[config.mk]
export PLATFORM = asap7
export DESIGN_NAME = nibble_deserializer_ce
export DESIGN_NICKNAME = d
export VERILOG_FILES = /design/src/rtl/nibble_deserializer_ce.sv
export SDC_FILE = /design/constraint.sdc
export NUM_CORES = 1
export LEC_CHECK = 0
export ABC_CLOCK_PERIOD_IN_PS = 385
export BUFFER_PORTS_ARGS = -buffer_cell BUFx3_ASAP7_75t_R
export CAP_MARGIN = 20
export CORE_UTILIZATION = 57
export CORNER = WC
export CTS_BUF_LIST = BUFx8_ASAP7_75t_R
export DETAILED_ROUTE_END_ITERATION = 10
export PLACE_DENSITY = 0.85
export SLEW_MARGIN = 10
export SYNTH_ARGS = -nofsm -noshare
export SYNTH_HDL_FRONTEND = slang
export SYNTH_SLANG_ARGS = --single-unit
[constraint.sdc]
# times in ps, capacitances in fF
create_clock -name clk -period 385 [get_ports clk]
set_input_delay 77 -clock clk [delete_from_list [all_inputs] [get_ports clk]]
set_output_delay 77 -clock clk [all_outputs]
set_load 2 [all_outputs]
[src/rtl/nibble_deserializer_ce.sv]
// Serial-to-parallel receiver for start/4-data/stop nibble frames sampled on EN.
// Drives a downstream register directly: D_OUT is stable whenever CE_OUT is high.
module nibble_deserializer_ce #(
  parameter bit STOP_CHECK = 1'b1
) (
  input  logic       clk,
  input  logic       R,
  input  logic       SIN,
  input  logic       EN,
  output logic [3:0] D_OUT,
  output logic       CE_OUT,
  output logic       FERR,
  output logic       BUSY
);

  localparam logic [1:0] IDLE = 2'd0;
  localparam logic [1:0] DATA = 2'd1;
  localparam logic [1:0] STOP = 2'd2;

  logic [1:0] state;
  logic [1:0] bit_cnt;
  logic [3:0] shift_reg;

  // Strobes default low every cycle so each pulse lasts exactly one clk, whatever EN does.
  always_ff @(posedge clk or posedge R) begin
    if (R) begin
      state     <= IDLE;
      bit_cnt   <= 2'd0;
      shift_reg <= 4'd0;
      D_OUT     <= 4'd0;
      CE_OUT    <= 1'b0;
      FERR      <= 1'b0;
    end else begin
      CE_OUT <= 1'b0;
      FERR   <= 1'b0;
      if (EN) begin
        case (state)
          IDLE: begin
            if (!SIN) begin
              state   <= DATA;
              bit_cnt <= 2'd0;
            end
          end
          DATA: begin
            shift_reg[bit_cnt] <= SIN;
            bit_cnt            <= bit_cnt + 2'd1;
            if (bit_cnt == 2'd3) begin
              state <= STOP;
            end
          end
          STOP: begin
            if (SIN || !STOP_CHECK) begin
              D_OUT  <= shift_reg;
              CE_OUT <= 1'b1;
            end else begin
              FERR <= 1'b1;
            end
            state <= IDLE;
          end
          default: begin
            state <= IDLE;
          end
        endcase
      end
    end
  end

  // Decoded from the state register only, so no input reaches BUSY combinationally.
  assign BUSY = (state == DATA) || (state == STOP);

endmodule

# After elaboration in Yosys (flattened, before gate mapping)
# Cells that the tools add are included.
[totals] reg_bits=14 in_bits=4 output_inout_bits=7 word_cells=36
[classes] n_addsub=1 n_lt_le_gt_ge=2 n_eq_ne=5 mux=14 reduce_logical=8
[op_table] op="AND reduction 3 bit" count=3
[op_table] op="one-hot mux 2 bit (2 select lines)" count=2
[op_table] op="two-way mux 1 bit" count=7
[op_table] op="two-way mux 2 bit" count=3
[op_table] op="bitwise mux 4 bit" count=1
[op_table] op="== test 2 bit, second input constant" count=2
[op_table] op="inequality test 2 bit, second input constant" count=2
[op_table] op="less-than comparator 2 x 3 -> 1 bit, second input constant" count=1
[op_table] op="adder 2 x 1 -> 2 bit, second input constant" count=1
[op_table] op="demux 1 bit (select 2 bit)" count=1
[op_table] op="== test 2 x 1 -> 1 bit, second input constant" count=1
[op_table] op="greater-or-equal comparator 2 x 1 -> 1 bit, second input constant" count=1
[op_table] op="logical NOT 2 bit" count=1
[op_table] op="AND reduction 2 bit" count=1
[op_table] op="nonzero test 2 bit" count=1
[op_table] op="logical AND 1 bit" count=1
[op_table] op="logical OR 1 bit" count=1

# Longest topological paths before layout
# Gate-level depths: netlist of run 1.
[logic_depth] depth_word=5 depth_mapped=5 ltp_nobuf=4

# Worst setup path after synthesis of run 1
# Ideal clock, no wire load.
[synth_timing] kind="register to register" from="register bit_cnt[1]" to="register shift_reg[1]" setup_time_ps=34.0 arrival_ps=278.6 required_ps=351.0 slack_ps=72.4 path_stages_with_launch=5 path_buffers=0 synth_period_minus_slack_ps=312.6 path_cell_list="DFFASRHQNx1 -> INVx1 -> OR4x2 -> NAND2x1 -> OA21x2"
[synth_between] elab_chain_cells=5 word_cells_on_any_way=6 cone_classes="2 x order compare; 3 x mux; 1 x reduce/logical"
[synth_lines] element="start, declared" line="21" source="logic [1:0] bit_cnt;"
[synth_lines] element="start signal, assigned" line="46" source="bit_cnt <= bit_cnt + 2'd1;"
[synth_lines] element="less-than comparator 2 x 3 -> 1 bit (implied by the code) / greater-or-equal comparator 2 x 1 -> 1 bit (equally long branches)" line="45" source="shift_reg[bit_cnt] <= SIN;"
[synth_lines] element="logical AND 1 bit (implied by the code)" line="45"
[synth_lines] element="two-way mux 1 bit (implied by the code)" line="45"
[synth_lines] element="demux 1 bit (select 2 bit) *" line="45"
[synth_lines] element="bitwise mux 4 bit *" line="45"
[synth_lines] element="end signal, assigned" line="29" source="shift_reg <= 4'd0;"
[synth_lines] element="end signal, assigned by index" line="45"
[synth_lines] element="end, declared" line="22" source="logic [3:0] shift_reg;"
# Every way passes the cells marked *; elsewhere a longest branch is shown, timed or not.
# A chain may end at the register's enable or synchronous reset.

# Final worst setup path of run 1
[layout_timing] from="register state[0]" to="output BUSY"
[layout_between] elab_chain_cells=2 word_cells_on_any_way=3 cone_classes="2 x eq/ne; 1 x reduce/logical"
[layout_lines] element="start, declared" line="20" source="logic [1:0] state;"
[layout_lines] element="start signal, assigned" line="27" source="state <= IDLE;"
[layout_lines] element="start signal, assigned" line="40" source="state <= DATA;"
[layout_lines] element="start signal, assigned" line="48" source="state <= STOP;"
[layout_lines] element="== test 2 x 1 -> 1 bit / == test 2 bit (equally long branches)" line="69" source="assign BUSY = (state == DATA) || (state == STOP);"
[layout_lines] element="logical OR 1 bit *" line="69"
[layout_lines] element="end, declared" line="13" source="output logic BUSY"
# Marks and branches as above.

==> impl.org, run 1 <==
** Worst setup path
- STA puts the critical path data required time at 308 ps.
- Crit path buf inv count :: 1
- Crit Path Category :: register to output port
- Among cell families on the critical path, the largest total delay comes from flip-flops.
- Cell chain of the critical path :: XOR2x2 -> BUFx3
- Data arrives at the worst endpoint at 301 ps.
- Max incr delay on CP :: 142 ps
- Along the worst path, the maximum fanout reaches 10.
- STA classifies the critical path startpoint as a register.
- The worst setup path is captured at an output port.
- Highest-delay cell along the critical path :: DFFASRHQNx1_ASAP7_75t_R

** Timing
- Setup violations remaining at the end of the flow were counted as 0.
- Timing-limited maximum frequency :: 2650 MHz
- Crit share post-route :: 98.1%
- Number of pins exceeding their max-slew limit in the final report :: 0
- The number of hold violations in the final report is 0.
- In this run the tightest slew margin relative to its limit is 44.7%.
- In the final timing run, aggregate negative setup slack is 0 ps.
- The worst path in the final design needs a cycle of 378 ps, including I/O delays and setup.
- Transition at the pin with the smallest max-transition slack :: 177 ps
- Fin Clk Skew :: 1.49 ps
- Unrepaired setup endpoints after global routing :: false

** Clock network
- At the later pin of the worst-skew pair, clock insertion delay measures 60 ps.
- Clock tree synthesis inserted a total of 3 buffers.
- CTS Hold Bufs :: 0
- CTS built an H-tree with a depth of 1.
- Buffers from clock root to sink, at most :: 2
- Clock tree synthesis found a total of 14 sinks.
- Buffers added to address setup during post-CTS repair amount to 0.
- CTS tree :: done
- Clk pin slew, worst setup/hold paths :: 18 ps
- Clock tree synthesis selected as its root buffer the cell BUFx8_ASAP7_75t_R.
- After clock tree synthesis, the repair step resized 0 gates.

** Placed design
- Weighted congestion at the end of routability-driven global placement :: 0.470
- After detailed placement, the total cell area comes to 11.9 sq um.
- The wire-length estimate of the detail-placed layout is 99.8 um.
- Quantity of I/O buffers inserted on ports :: 10

** Yosys
- The cell count after synthesis came out at 63.
- Cell taking the most area after synthesis :: DFFASRHQNx1_ASAP7_75t_R
- Post-synthesis cell type count :: 18
- Post-synth top area share :: 54.5%
- Syn Std Cell Area :: 9.74 sq um
- Asr flop ratio synth :: 100%
- Most common cell in the synthesized netlist :: DFFASRHQNx1_ASAP7_75t_R
- The share of the Yosys chip area taken by registers is 54.5%.
- For this run, the number of Yosys warnings is 1.
- FF+latch count, synth :: 14
- Syn_area_per_cell :: 0.155 sq um
- Largest cells by area after synthesis :: DFFASRHQNx1_ASAP7_75t_R, OA21x2_ASAP7_75t_R, NAND2x1_ASAP7_75t_R
- The commonest cells after synthesis are DFFASRHQNx1_ASAP7_75t_R, INVx1_ASAP7_75t_R, OA21x2_ASAP7_75t_R, NAND2x1_ASAP7_75t_R, OAI21x1_ASAP7_75t_R.
- Most used DFF post-synth :: DFFASRHQNx1_ASAP7_75t_R

** Power and ir drop
- Part of the power in the clock network :: 19.5%
- In this run the static leakage power is 112 nW.
- Net switching share of the total power :: 32.4%
- Overall power consumption after layout is estimated at 158 uW.
- The share of total power dissipated in sequential elements is 42.2%.
- Net load switching power :: 51.4 uW
- Portion of total power attributed to combinational logic :: 38.3%
- Power Density :: 12800 nW/um^2
- Internal power comes to 107 uW.
- Maximum ir drop on the vdd rail :: 0.00443 V

** Drt
- Overall routed net length :: 136 um
- Final routed wire length divided by cell count :: 1.16 um
- After detailed routing, the number of vias per cell comes to 5.45.
- Count of routing violations after the opening detailed-route iteration :: 11
- Detailed-router iteration count before antenna repair :: 2
- Via count :: 638
- DR DRC count :: 0
- The count of nets left with antenna violations once routing finished came out at 0.

** Die
- Width of the die :: 6.13 um
- The die covers 37.6 sq um.
- The floorplan step set the die height to 6.13 um.
- Pin placement for this block handled 11 I/O pins.
- Row cnt :: 15
- The total area inside the core boundary comes to 16.6 sq um.
- Effective utilization at floorplan :: 58.6%

** Finish
- From synthesis to final layout, the design area changed by 27.4%.
- Net count, final :: 93
- Of the cells placed in the final design, the portion with a size suffix greater than 1 is 34.5%.
- Post-route design area :: 12.4 sq um
- The repair_antennas step left the layout with diodes totalling 0.

** GRT
- Across every metal layer, demand over resource in global routing totals 5.34%.
- Pin count of the biggest net entering global routing :: 15
- The number of global-route vias before repair is 566.
- Summed over all layers, the global routing overflow is 0.
- First-pass GRT wire length :: 234 um

** Outcome
- Result of the run :: finished, final reports clean

** Run
- Reported max-cap violation count :: 0

** Hold path
- The tightest min-delay check is of the input port to register type.
[cell families after synthesis]
logic type      after synthesis  synth area share (%)
compound gates               17                  18.9
simple gates                 17                  17.8
flops                        14                  54.5
buf+inv                      13                  6.74
xor+xnor                      1                  1.65
other cells                   1                 0.449
[cell usage in the layout (no fill, tap or decap), drive strengths merged]
cell	n
XOR2	1
NAND2	8
AO21	2
DFFASRHQN	14
OAI21	5
AND2	1
INV	11
OR3	3
AOI21	1
OAI22	1
OA21	8
AND4	2
OR2	1
TIEHI	14
OR4	2
BUF	13
[power groups by stage]
stage / Combinational (mW) / Sequential, mW / Clock [mW]
2_1_floorplan: 0.0514 / 0.0625 / 0
3_5_place_dp: 0.0604 / 0.0674 / 0
3_3_place_gp: 0.0600 / 0.0673 / 0
5_1_grt: 0.0636 / 0.0679 / 0.0324
6_report: 0.0606 / 0.0669 / 0.0309
4_1_cts: 0.0609 / 0.0668 / 0.0314
[path summary, 6_finish.rpt]
| check | startpoint | to | slack (ps) | depth (start not counted) |
|---|---|---|---|---|
| max in group asynchronous | R | shift_reg[1]$_DFFE_PP0P_ | 292 | 2 |
| min | EN | state[1]$_DFFE_PP0P_ | 35 | 2 |
| min in group asynchronous | R | shift_reg[3]$_DFFE_PP0P_ | 59 | 2 |
| max reg2reg | bit_cnt[1]$_DFFE_PP0P_ | shift_reg[1]$_DFFE_PP0P_ | 55 | 4 |
| min reg2reg | bit_cnt[0]$_DFFE_PP0P_ | bit_cnt[0]$_DFFE_PP0P_ | 97 | 1 |
| max | state[0]$_DFFE_PP0P_ | BUSY | 7 | 2 |
[per-layer routing]
metal / track usage (%) / wire length (um)
M7: 0 / 0
M6: 0 / 0
M5: 3.28 / 8
M4: 3.31 / 16
M2: 10.3 / 44
M3: 9.80 / 67
[worst register-to-register path, stage delays in order, from the launching register on]
cell	delay [ps]
DFFASRHQNx1_ASAP7_75t_R	116
INVx1_ASAP7_75t_R	50
OR4x2_ASAP7_75t_R	81
NAND2x1_ASAP7_75t_R	20
OA21x2_ASAP7_75t_R	35
[final cells by class]
cell class / count / area (sq um)
tie cells: 14 / 0.612
fillers: 86 / 4.21
flip-flops and latches: 14 / 5.31
multi-input cells: 35 / 3.73
repair buffers: 10 / 0.875
clock buffers: 3 / 0.525
well taps: 30 / 0.875
inverters: 11 / 0.481
[metrics by stage]
stage,setup slack [ps],std cells,hold WS (ps),util (%)
floorplan,72.4,76,69.2,-
finish,7.18,117,35.2,74.6
detailed placement,57.4,114,96.7,71.5
global route,2.19,117,34.9,74.6
global placement,59.3,114,97.4,71.5
CTS,7.99,117,34.5,74.6
Power figures use the tool's default switching activity.
==> run 2: changes to the inputs <==
--- a/config.mk
+++ b/config.mk
@@ -5,7 +5,7 @@
 export SDC_FILE = /design/constraint.sdc
 export NUM_CORES = 1
 export LEC_CHECK = 0
-export ABC_CLOCK_PERIOD_IN_PS = 385
+export ABC_CLOCK_PERIOD_IN_PS = 361
 export BUFFER_PORTS_ARGS = -buffer_cell BUFx3_ASAP7_75t_R
 export CAP_MARGIN = 20
 export CORE_UTILIZATION = 57
@@ -13,6 +13,7 @@
 export CTS_BUF_LIST = BUFx8_ASAP7_75t_R
 export DETAILED_ROUTE_END_ITERATION = 10
 export PLACE_DENSITY = 0.85
+export RECOVER_POWER = 25
 export SLEW_MARGIN = 10
 export SYNTH_ARGS = -nofsm -noshare
 export SYNTH_HDL_FRONTEND = slang
==> constraint.sdc (replaced) <==
# times in ps, capacitances in fF
create_clock -name clk -period 361 [get_ports clk]
set_input_delay 72.2 -clock clk [delete_from_list [all_inputs] [get_ports clk]]
set_output_delay 72.2 -clock clk [all_outputs]
set_load 2 [all_outputs]
==> run 2 against run 1 <==
Net effect: non-clock buffer count grew 3; combinational power grew 22%; critical endpoint unchanged; critical path depth is the same; largest cell class unchanged; die area is the same; flip-flop and latch count is the same; core utilization grew 1.3 points; cell count grew 2.6%; first-iteration DRC count shrank 73%; clock skew grew 0.14 ps; total power grew 10%; sequential power grew 1%.
==> impl.org, run 2 (synthesized netlist as in run 1, its figures left out) <==
** Placed design
- The number of input and output port buffers inserted came to 10 (unchanged).
- Weighted congestion at the end of routability-driven global placement :: 0.471 (was 0.470)
- Post-detail-place hpwl :: 112 um (was 99.8 um)
- The number of instances in the placed design came to 116 (was 114).
- The area after detailed placement is 12.0 sq um (was 11.9 sq um).

** Worst setup path
- CP Launch Type :: register (unchanged)
- Crit Path Category :: register to output port (unchanged)
- Cell chain of the critical path: XOR2x2 -> BUFx3 (unchanged).
- The signal arrival time at the worst endpoint is 274 ps (was 301 ps).
- The kind of capture point of the worst setup path was an output port (unchanged).
- Data required, critical path :: 289 ps (was 308 ps)
- The critical path's slowest cell is DFFASRHQNx1_ASAP7_75t_R (unchanged).
- The worst stage delay on the critical path was 120 ps (was 142 ps).
- Worst Reg2Reg Path Length in Cells :: 4 (unchanged)
- Crit path max fanout :: 4 (was 10)

** Outcome
- Result of the run :: finished, final reports clean (unchanged)

** Drt
- The first-pass iteration count of the detailed router came to 3 (was 2).
- Count of routing violations after the opening detailed-route iteration :: 3 (was 11)
- The number of routed nets with antenna violations is 0 (unchanged).
- The via-per-instance ratio is 5.11 (was 5.45).
- The sum of M4 wire segment lengths after detailed routing is 14 um (was 16 um).
- The residual DRC count is 0 (unchanged).
- The final wirelength was 149 um (was 136 um).
- Routed length on M2 :: 49 um (was 44 um)
- Final routed wire length divided by cell count :: 1.24 um (was 1.16 um)
- The M3 routed wirelength was 77 um (was 67 um).
- The total number of vias came to 613 (was 638).

** Die
- Die Outline Area :: 37.6 sq um (unchanged)
- Chip Height :: 6.13 um (unchanged)
- Ports :: 11 (unchanged)
- The width of the chip is 6.13 um (unchanged).
- Area of the core region :: 16.6 sq um (unchanged)
- The cell row count is 15 (unchanged).
- Effective utilization at floorplan :: 58.6% (unchanged)

** Timing
- Unrepaired setup endpoints after global routing: false (unchanged).
- Number of pins exceeding their max-slew limit in the final report :: 0 (unchanged)
- Timing-limited maximum frequency :: 2890 MHz
- Final Setup Violations :: 0 (unchanged)
- The post-route clock skew came to 1.63 ps (was 1.49 ps).
- The number of hold violations in the final report was 0 (unchanged).
- The worst path needs 346 ps of the cycle, external delays included.
- Of the available clock period, the critical path in the final layout requires 95.8%.
- The remaining max-slew budget at the tightest pin is 44.1% (was 44.7%).
- The final-layout worst hold slack is 31.9 ps (was 35.2 ps).
- The total negative slack for setup checks came to 0 ps (unchanged).
- Transition at the pin with the smallest max-transition slack :: 179 ps (was 177 ps)

** GRT
- Total congestion overflow :: 0 (unchanged)
- Vias in the first global route :: 598 (was 566)
- The wire length of the first global-routing pass was 252 um (was 234 um).
- The maximum number of pins on one net before global-route repair is 15 (unchanged).
- Overall fraction of global-route tracks in use :: 5.67% (was 5.34%)

** Power and ir drop
- Maximum ir drop on the vdd rail :: 0.00504 V (was 0.00443 V)
- Leakage :: 115 nW (was 112 nW)
- Power Density :: 13800 nW/um^2 (was 12800 nW/um^2)

** Clock network
- Number of H-tree levels :: 1 (unchanged)
- Clock insertion delay at the later pin of the skew report :: 60 ps (about the same)
- The TritonCTS clock tree is done (unchanged).
- The post-CTS setup-driven buffer insertion count was 1 (was 0).
- The number of buffers between clock root and the deepest sink is 2 (unchanged).
- Number of clock sinks :: 14 (unchanged)
- Clk pin slew, worst setup/hold paths :: 17 ps (was 18 ps)
- Clock tree root driver cell :: BUFx8_ASAP7_75t_R (unchanged)
- The count of hold buffers inserted by post-cts repair is 0 (unchanged).
- PostCTS Resize Cnt :: 0 (unchanged)
- Num CTS Buffers :: 3 (unchanged)

** Finish
- Finished Layout Cells :: 120 (was 117)
- Signed area change from the synthesized netlist to the final layout :: 29.6% (was 27.4%)
- The post-route cell area is 12.6 sq um (was 12.4 sq um).
- Top library cells by usage in the layout, fill and taps aside :: DFFASRHQNx1_ASAP7_75t_R, TIEHIx1_ASAP7_75t_R, INVx1_ASAP7_75t_R, BUFx3_ASAP7_75t_R, OA21x2_ASAP7_75t_R (unchanged)
- Net count, final :: 96 (was 93)
- The number of antenna cells inserted came to 0 (unchanged).
- The fraction of final layout cells with drive strength greater than 1 is 36.7% (was 34.5%).
- Number of fillers in the final layout :: 77 (was 86)
- Final core area utilization :: 76.0% (was 74.6%)

** Hold path
- Path class of the lowest-slack min-delay path :: input port to register (unchanged)
- The number of cells on the worst hold path is 2 (unchanged).

** Run
- Reported max-cap violation count :: 0 (unchanged)
run 2: critical path, delay by kind of cell, from the launching register on:
family    cells  cell delay, ps
xor+xnor      1              66
buf+inv       1              28
flops         1             120
run 2: layer usage:
layer | global-route usage [%] | share of wire [%] | vias to the layer above
M1 | - | - | 244
M2 | 11.4 | 33 | 329
M3 | 11.2 | 52 | 30
M4 | 2.25 | 9.4 | 10
M5 | 3.28 | 5.4 | 0
M6 | 0 | 0 | 0
M7 | 0 | 0 | -
run 2: layout make-up:
class	instances	area [sq um]	share of cell area, %
multi-input combinational	35	3.73	29.6
timing repair buffer	13	1.09	8.66
clock buffer	3	0.525	4.16
tap	30	0.875	6.93
sequential	14	5.31	42.0
tie	14	0.612	4.85
inverter	11	0.481	3.81
run 2: through the flow:
stage          total power [mW]  worst slack, ps
5_1_grt                   0.180             10.9
6_report                  0.175             15.3
3_3_place_gp              0.139             46.4
3_5_place_dp              0.140             41.8
4_1_cts                   0.175             14.1
2_1_floorplan             0.122             48.4
run 2: path summary, 6_finish.rpt:
kind / start / end / slack, ps
setup / recovery: state[1]$_DFFE_PP0P_ / BUSY / 15
min in group asynchronous: R / FERR$_DFF_PP0_ / 59
setup reg to reg: state[1]$_DFFE_PP0P_ / shift_reg[3]$_DFFE_PP0P_ / 39
hold reg to reg: bit_cnt[0]$_DFFE_PP0P_ / bit_cnt[0]$_DFFE_PP0P_ / 100
max in group asynchronous: R / state[1]$_DFFE_PP0P_ / 270
hold / removal: EN / state[1]$_DFFE_PP0P_ / 32
run 2: power breakdown:
part	internal (mW)	total, mW	switching, mW
registers	0.0558	0.0676	0.0118
clock network	0.0220	0.0329	0.0109
logic	0.0396	0.0741	0.0344
==> run 3: changes to the inputs <==
--- a/config.mk
+++ b/config.mk
@@ -13,7 +13,7 @@
 export CTS_BUF_LIST = BUFx8_ASAP7_75t_R
 export DETAILED_ROUTE_END_ITERATION = 10
 export PLACE_DENSITY = 0.85
-export RECOVER_POWER = 25
+export RECOVER_POWER = 50
 export SLEW_MARGIN = 10
 export SYNTH_ARGS = -nofsm -noshare
 export SYNTH_HDL_FRONTEND = slang
==> run 3 against run 2 <==
Net effect: via count did not move; clock-buffer cell count unchanged; sequential power barely moved; flip-flop and latch count is the same; first-iteration DRC count unchanged; critical endpoint unchanged; largest cell class unchanged.
==> impl.org, run 3 (synthesized netlist as in run 1, its figures left out) <==
** Finish
- The number of antenna cells inserted was 0 (unchanged).
- The post-layout net count came to 96 (unchanged).
- Number of fillers in the final layout :: 79 (was 77)
- The growth of design area from synthesis to finish came to 29.3% (was 29.6%).
- The fraction of final layout cells with drive strength greater than 1 was 36.7% (unchanged).
- Area occupied by multi-input gates :: 3.73 sq um (unchanged)
- Post-route design area :: 12.6 sq um (about the same)
- Top library cells by usage in the layout, fill and taps aside: DFFASRHQNx1_ASAP7_75t_R, TIEHIx1_ASAP7_75t_R, INVx1_ASAP7_75t_R, OA21x2_ASAP7_75t_R, BUFx3_ASAP7_75t_R (was DFFASRHQNx1_ASAP7_75t_R, TIEHIx1_ASAP7_75t_R, INVx1_ASAP7_75t_R, BUFx3_ASAP7_75t_R, OA21x2_ASAP7_75t_R).
- The register cell area after layout was 5.31 sq um (unchanged).
- Finished Layout Cells :: 120 (unchanged)

** Power and ir drop
- The power per cell area came to 13900 nW/um^2 (was 13800 nW/um^2).
- Portion of total power attributed to combinational logic :: 42.4% (was 42.5%)
- The share of total power in sequential cells was 38.7% (about the same).
- Total Power :: 175 uW (about the same)
- Net load switching power :: 57.0 uW (about the same)
- Maximum ir drop on the vdd rail :: 0.00504 V (about the same)
- The switching part of the total power is 32.7% (about the same).
- Leakage :: 112 nW (was 115 nW)
- Part of the power in the clock network :: 18.9% (about the same)
- The design internal power was 117 uW (about the same).

** Timing
- Setup TNS after final layout :: 0 ps (unchanged)
- Timing-limited maximum frequency :: 2890 MHz (unchanged)
- The total setup violations reported at the end of the flow was 0 (unchanged).
- The number of hold violations in the final report was 0 (unchanged).
- The post-route clock skew was 1.63 ps (unchanged).
- The part of the cycle the worst path needs was 95.8% (unchanged).
- Number of pins exceeding their max-slew limit in the final report :: 0 (unchanged)
- Final worst path period need :: 346 ps (unchanged)
- Unrepaired setup endpoints after global routing :: false (unchanged)
- The worst-margin pin slew was 179 ps (unchanged).
- Slew HR :: 44.1% (unchanged)

** Die
- Width of the die :: 6.13 um (unchanged)
- Row cnt :: 15 (unchanged)
- Ports :: 11 (unchanged)
- Effective utilization at floorplan :: 58.6% (unchanged)
- Area of the core region :: 16.6 sq um (unchanged)
- The total die area came to 37.6 sq um (unchanged).
- The y dimension of the die came to 6.13 um (unchanged).

** GRT
- The routing usage on M2 was 11.4% (unchanged).
- Vias in the first global route :: 598 (unchanged)
- First-pass GRT wire length :: 252 um (unchanged)
- The global-route congestion overflow total is 0 (unchanged).
- Global-route M4 utilization :: 2.25% (unchanged)
- Global routing usage on M3 :: 11.2% (unchanged)
- Most used routing layer in global routing :: M2 (unchanged)
- Overall fraction of global-route tracks in use :: 5.67% (unchanged)
- The maximum number of pins on one net before global-route repair came to 15 (unchanged).

** Clock network
- The clock buffer count from CTS was 3 (unchanged).
- The clock transition at the register clock pins on the worst setup and hold paths after CTS was 17 ps (about the same).
- The root buffer selected by CTS is BUFx8_ASAP7_75t_R (unchanged).
- Number of clock sinks :: 14 (unchanged)
- The clock latency at the later pin of the worst-skew pair was 60 ps (about the same).
- The post-CTS setup-driven buffer insertion count is 1 (unchanged).
- The TritonCTS clock tree was done (unchanged).
- The count of hold buffers inserted by post-cts repair came to 0 (unchanged).
- The number of buffers between clock root and the deepest sink came to 2 (unchanged).
- PostCTS Resize Cnt :: 0 (unchanged)
- The level count of the clock H-tree is 1 (unchanged).

** Worst setup path
- Cell chain of the critical path: XOR2x2 -> BUFx3 (unchanged).
- Highest-delay cell along the critical path :: DFFASRHQNx1_ASAP7_75t_R (unchanged)
- The cell family contributing the most delay on the critical path is flip-flops (unchanged).
- The worst stage delay on the critical path is 120 ps (about the same).
- The category of the most critical setup path was register to output port (unchanged).
- Arrival @ worst endpoint :: 274 ps (about the same)
- Data required, critical path :: 289 ps (about the same)
- Crit path buf inv count :: 1 (unchanged)
- The kind of capture point of the worst setup path is an output port (unchanged).
- Crit path max fanout :: 4 (unchanged)
- The kind of start point of the critical path is a register (unchanged).

** Drt
- The first-pass iteration count of the detailed router was 3 (unchanged).
- The residual DRC count was 0 (unchanged).
- The average wire length per cell after detail routing came to 1.24 um (unchanged).
- Antenna violation net count after detailed routing :: 0 (unchanged)
- The starting DRC count in detailed routing came to 3 (unchanged).
- The total number of vias was 613 (unchanged).
- The via-per-instance ratio was 5.11 (unchanged).
- The final wirelength is 149 um (unchanged).

** Placed design
- The number of instances in the placed design is 116 (unchanged).
- The HPWL after detailed placement is 112 um (unchanged).
- The last weighted congestion value of the routability-driven placer was 0.471 (unchanged).
- Cell Area, Placed :: 12.0 sq um (unchanged)
- The number of input and output port buffers inserted was 10 (unchanged).

** Hold path
- Path class of the lowest-slack min-delay path :: input port to register (unchanged)

** Run
- The max capacitance violation total is 0 (unchanged).

** Outcome
- Result of the run: finished, final reports clean (unchanged).
run 3: cell types whose count changed in the layout (fill, tap and decap cells not counted):
| cell | previous run | this run |
|---|---|---|
| BUFx2_ASAP7_75t_R | 3 | 5 |
| BUFx3_ASAP7_75t_R | 10 | 8 |
run 3: power by group through the flow:
stage | combinational (mW) | clock (mW) | sequential, mW
2_1_floorplan | 0.0548 | 0 | 0.0667
3_3_place_gp | 0.0683 | 0 | 0.0703
3_5_place_dp | 0.0690 | 0 | 0.0709
4_1_cts | 0.0748 | 0.0330 | 0.0676
5_1_grt | 0.0776 | 0.0340 | 0.0684
6_report | 0.0740 | 0.0329 | 0.0676
run 3: final timing paths:
check / end / slack (ps) / cells past startpoint / from
min in group asynchronous: FERR$_DFF_PP0_ / 59 / 2 / R
hold reg to reg: bit_cnt[0]$_DFFE_PP0P_ / 100 / 1 / bit_cnt[0]$_DFFE_PP0P_
setup reg to reg: shift_reg[3]$_DFFE_PP0P_ / 39 / 4 / state[1]$_DFFE_PP0P_
max in group asynchronous: state[1]$_DFFE_PP0P_ / 270 / 2 / R
hold / removal: state[1]$_DFFE_PP0P_ / 32 / 2 / EN
setup / recovery: BUSY / 15 / 2 / state[1]$_DFFE_PP0P_
run 3: cell type report:
cell class,count,share of cell area (%)
Tie cell,14,4.86
Timing Repair Buffer,13,8.45
Multi-Input combinational cell,35,29.6
Sequential cell,14,42.1
Clock buffer,3,4.17
Inverter,11,3.82
Tap cell,30,6.94
run 3: metrics by stage:
| step | hold WS (ps) | worst slack, ps | util, % |
|---|---|---|---|
| after global routing | 32.0 | 10.9 | 75.8 |
| after floorplan | 64.4 | 48.4 | - |
| after CTS | 31.6 | 14.1 | 76.1 |
| after global placement | 95.6 | 46.4 | 72.4 |
| final | 31.9 | 15.3 | 75.8 |
| after detailed placement | 97.6 | 41.8 | 72.4 |
run 3: metal layers:
| metal | routed length (um) | share of wire (%) |
|---|---|---|
| M7 | 0 | 0 |
| M6 | 0 | 0 |
| M5 | 8 | 5.4 |
| M4 | 14 | 9.4 |
| M3 | 77 | 52 |
| M2 | 49 | 33 |
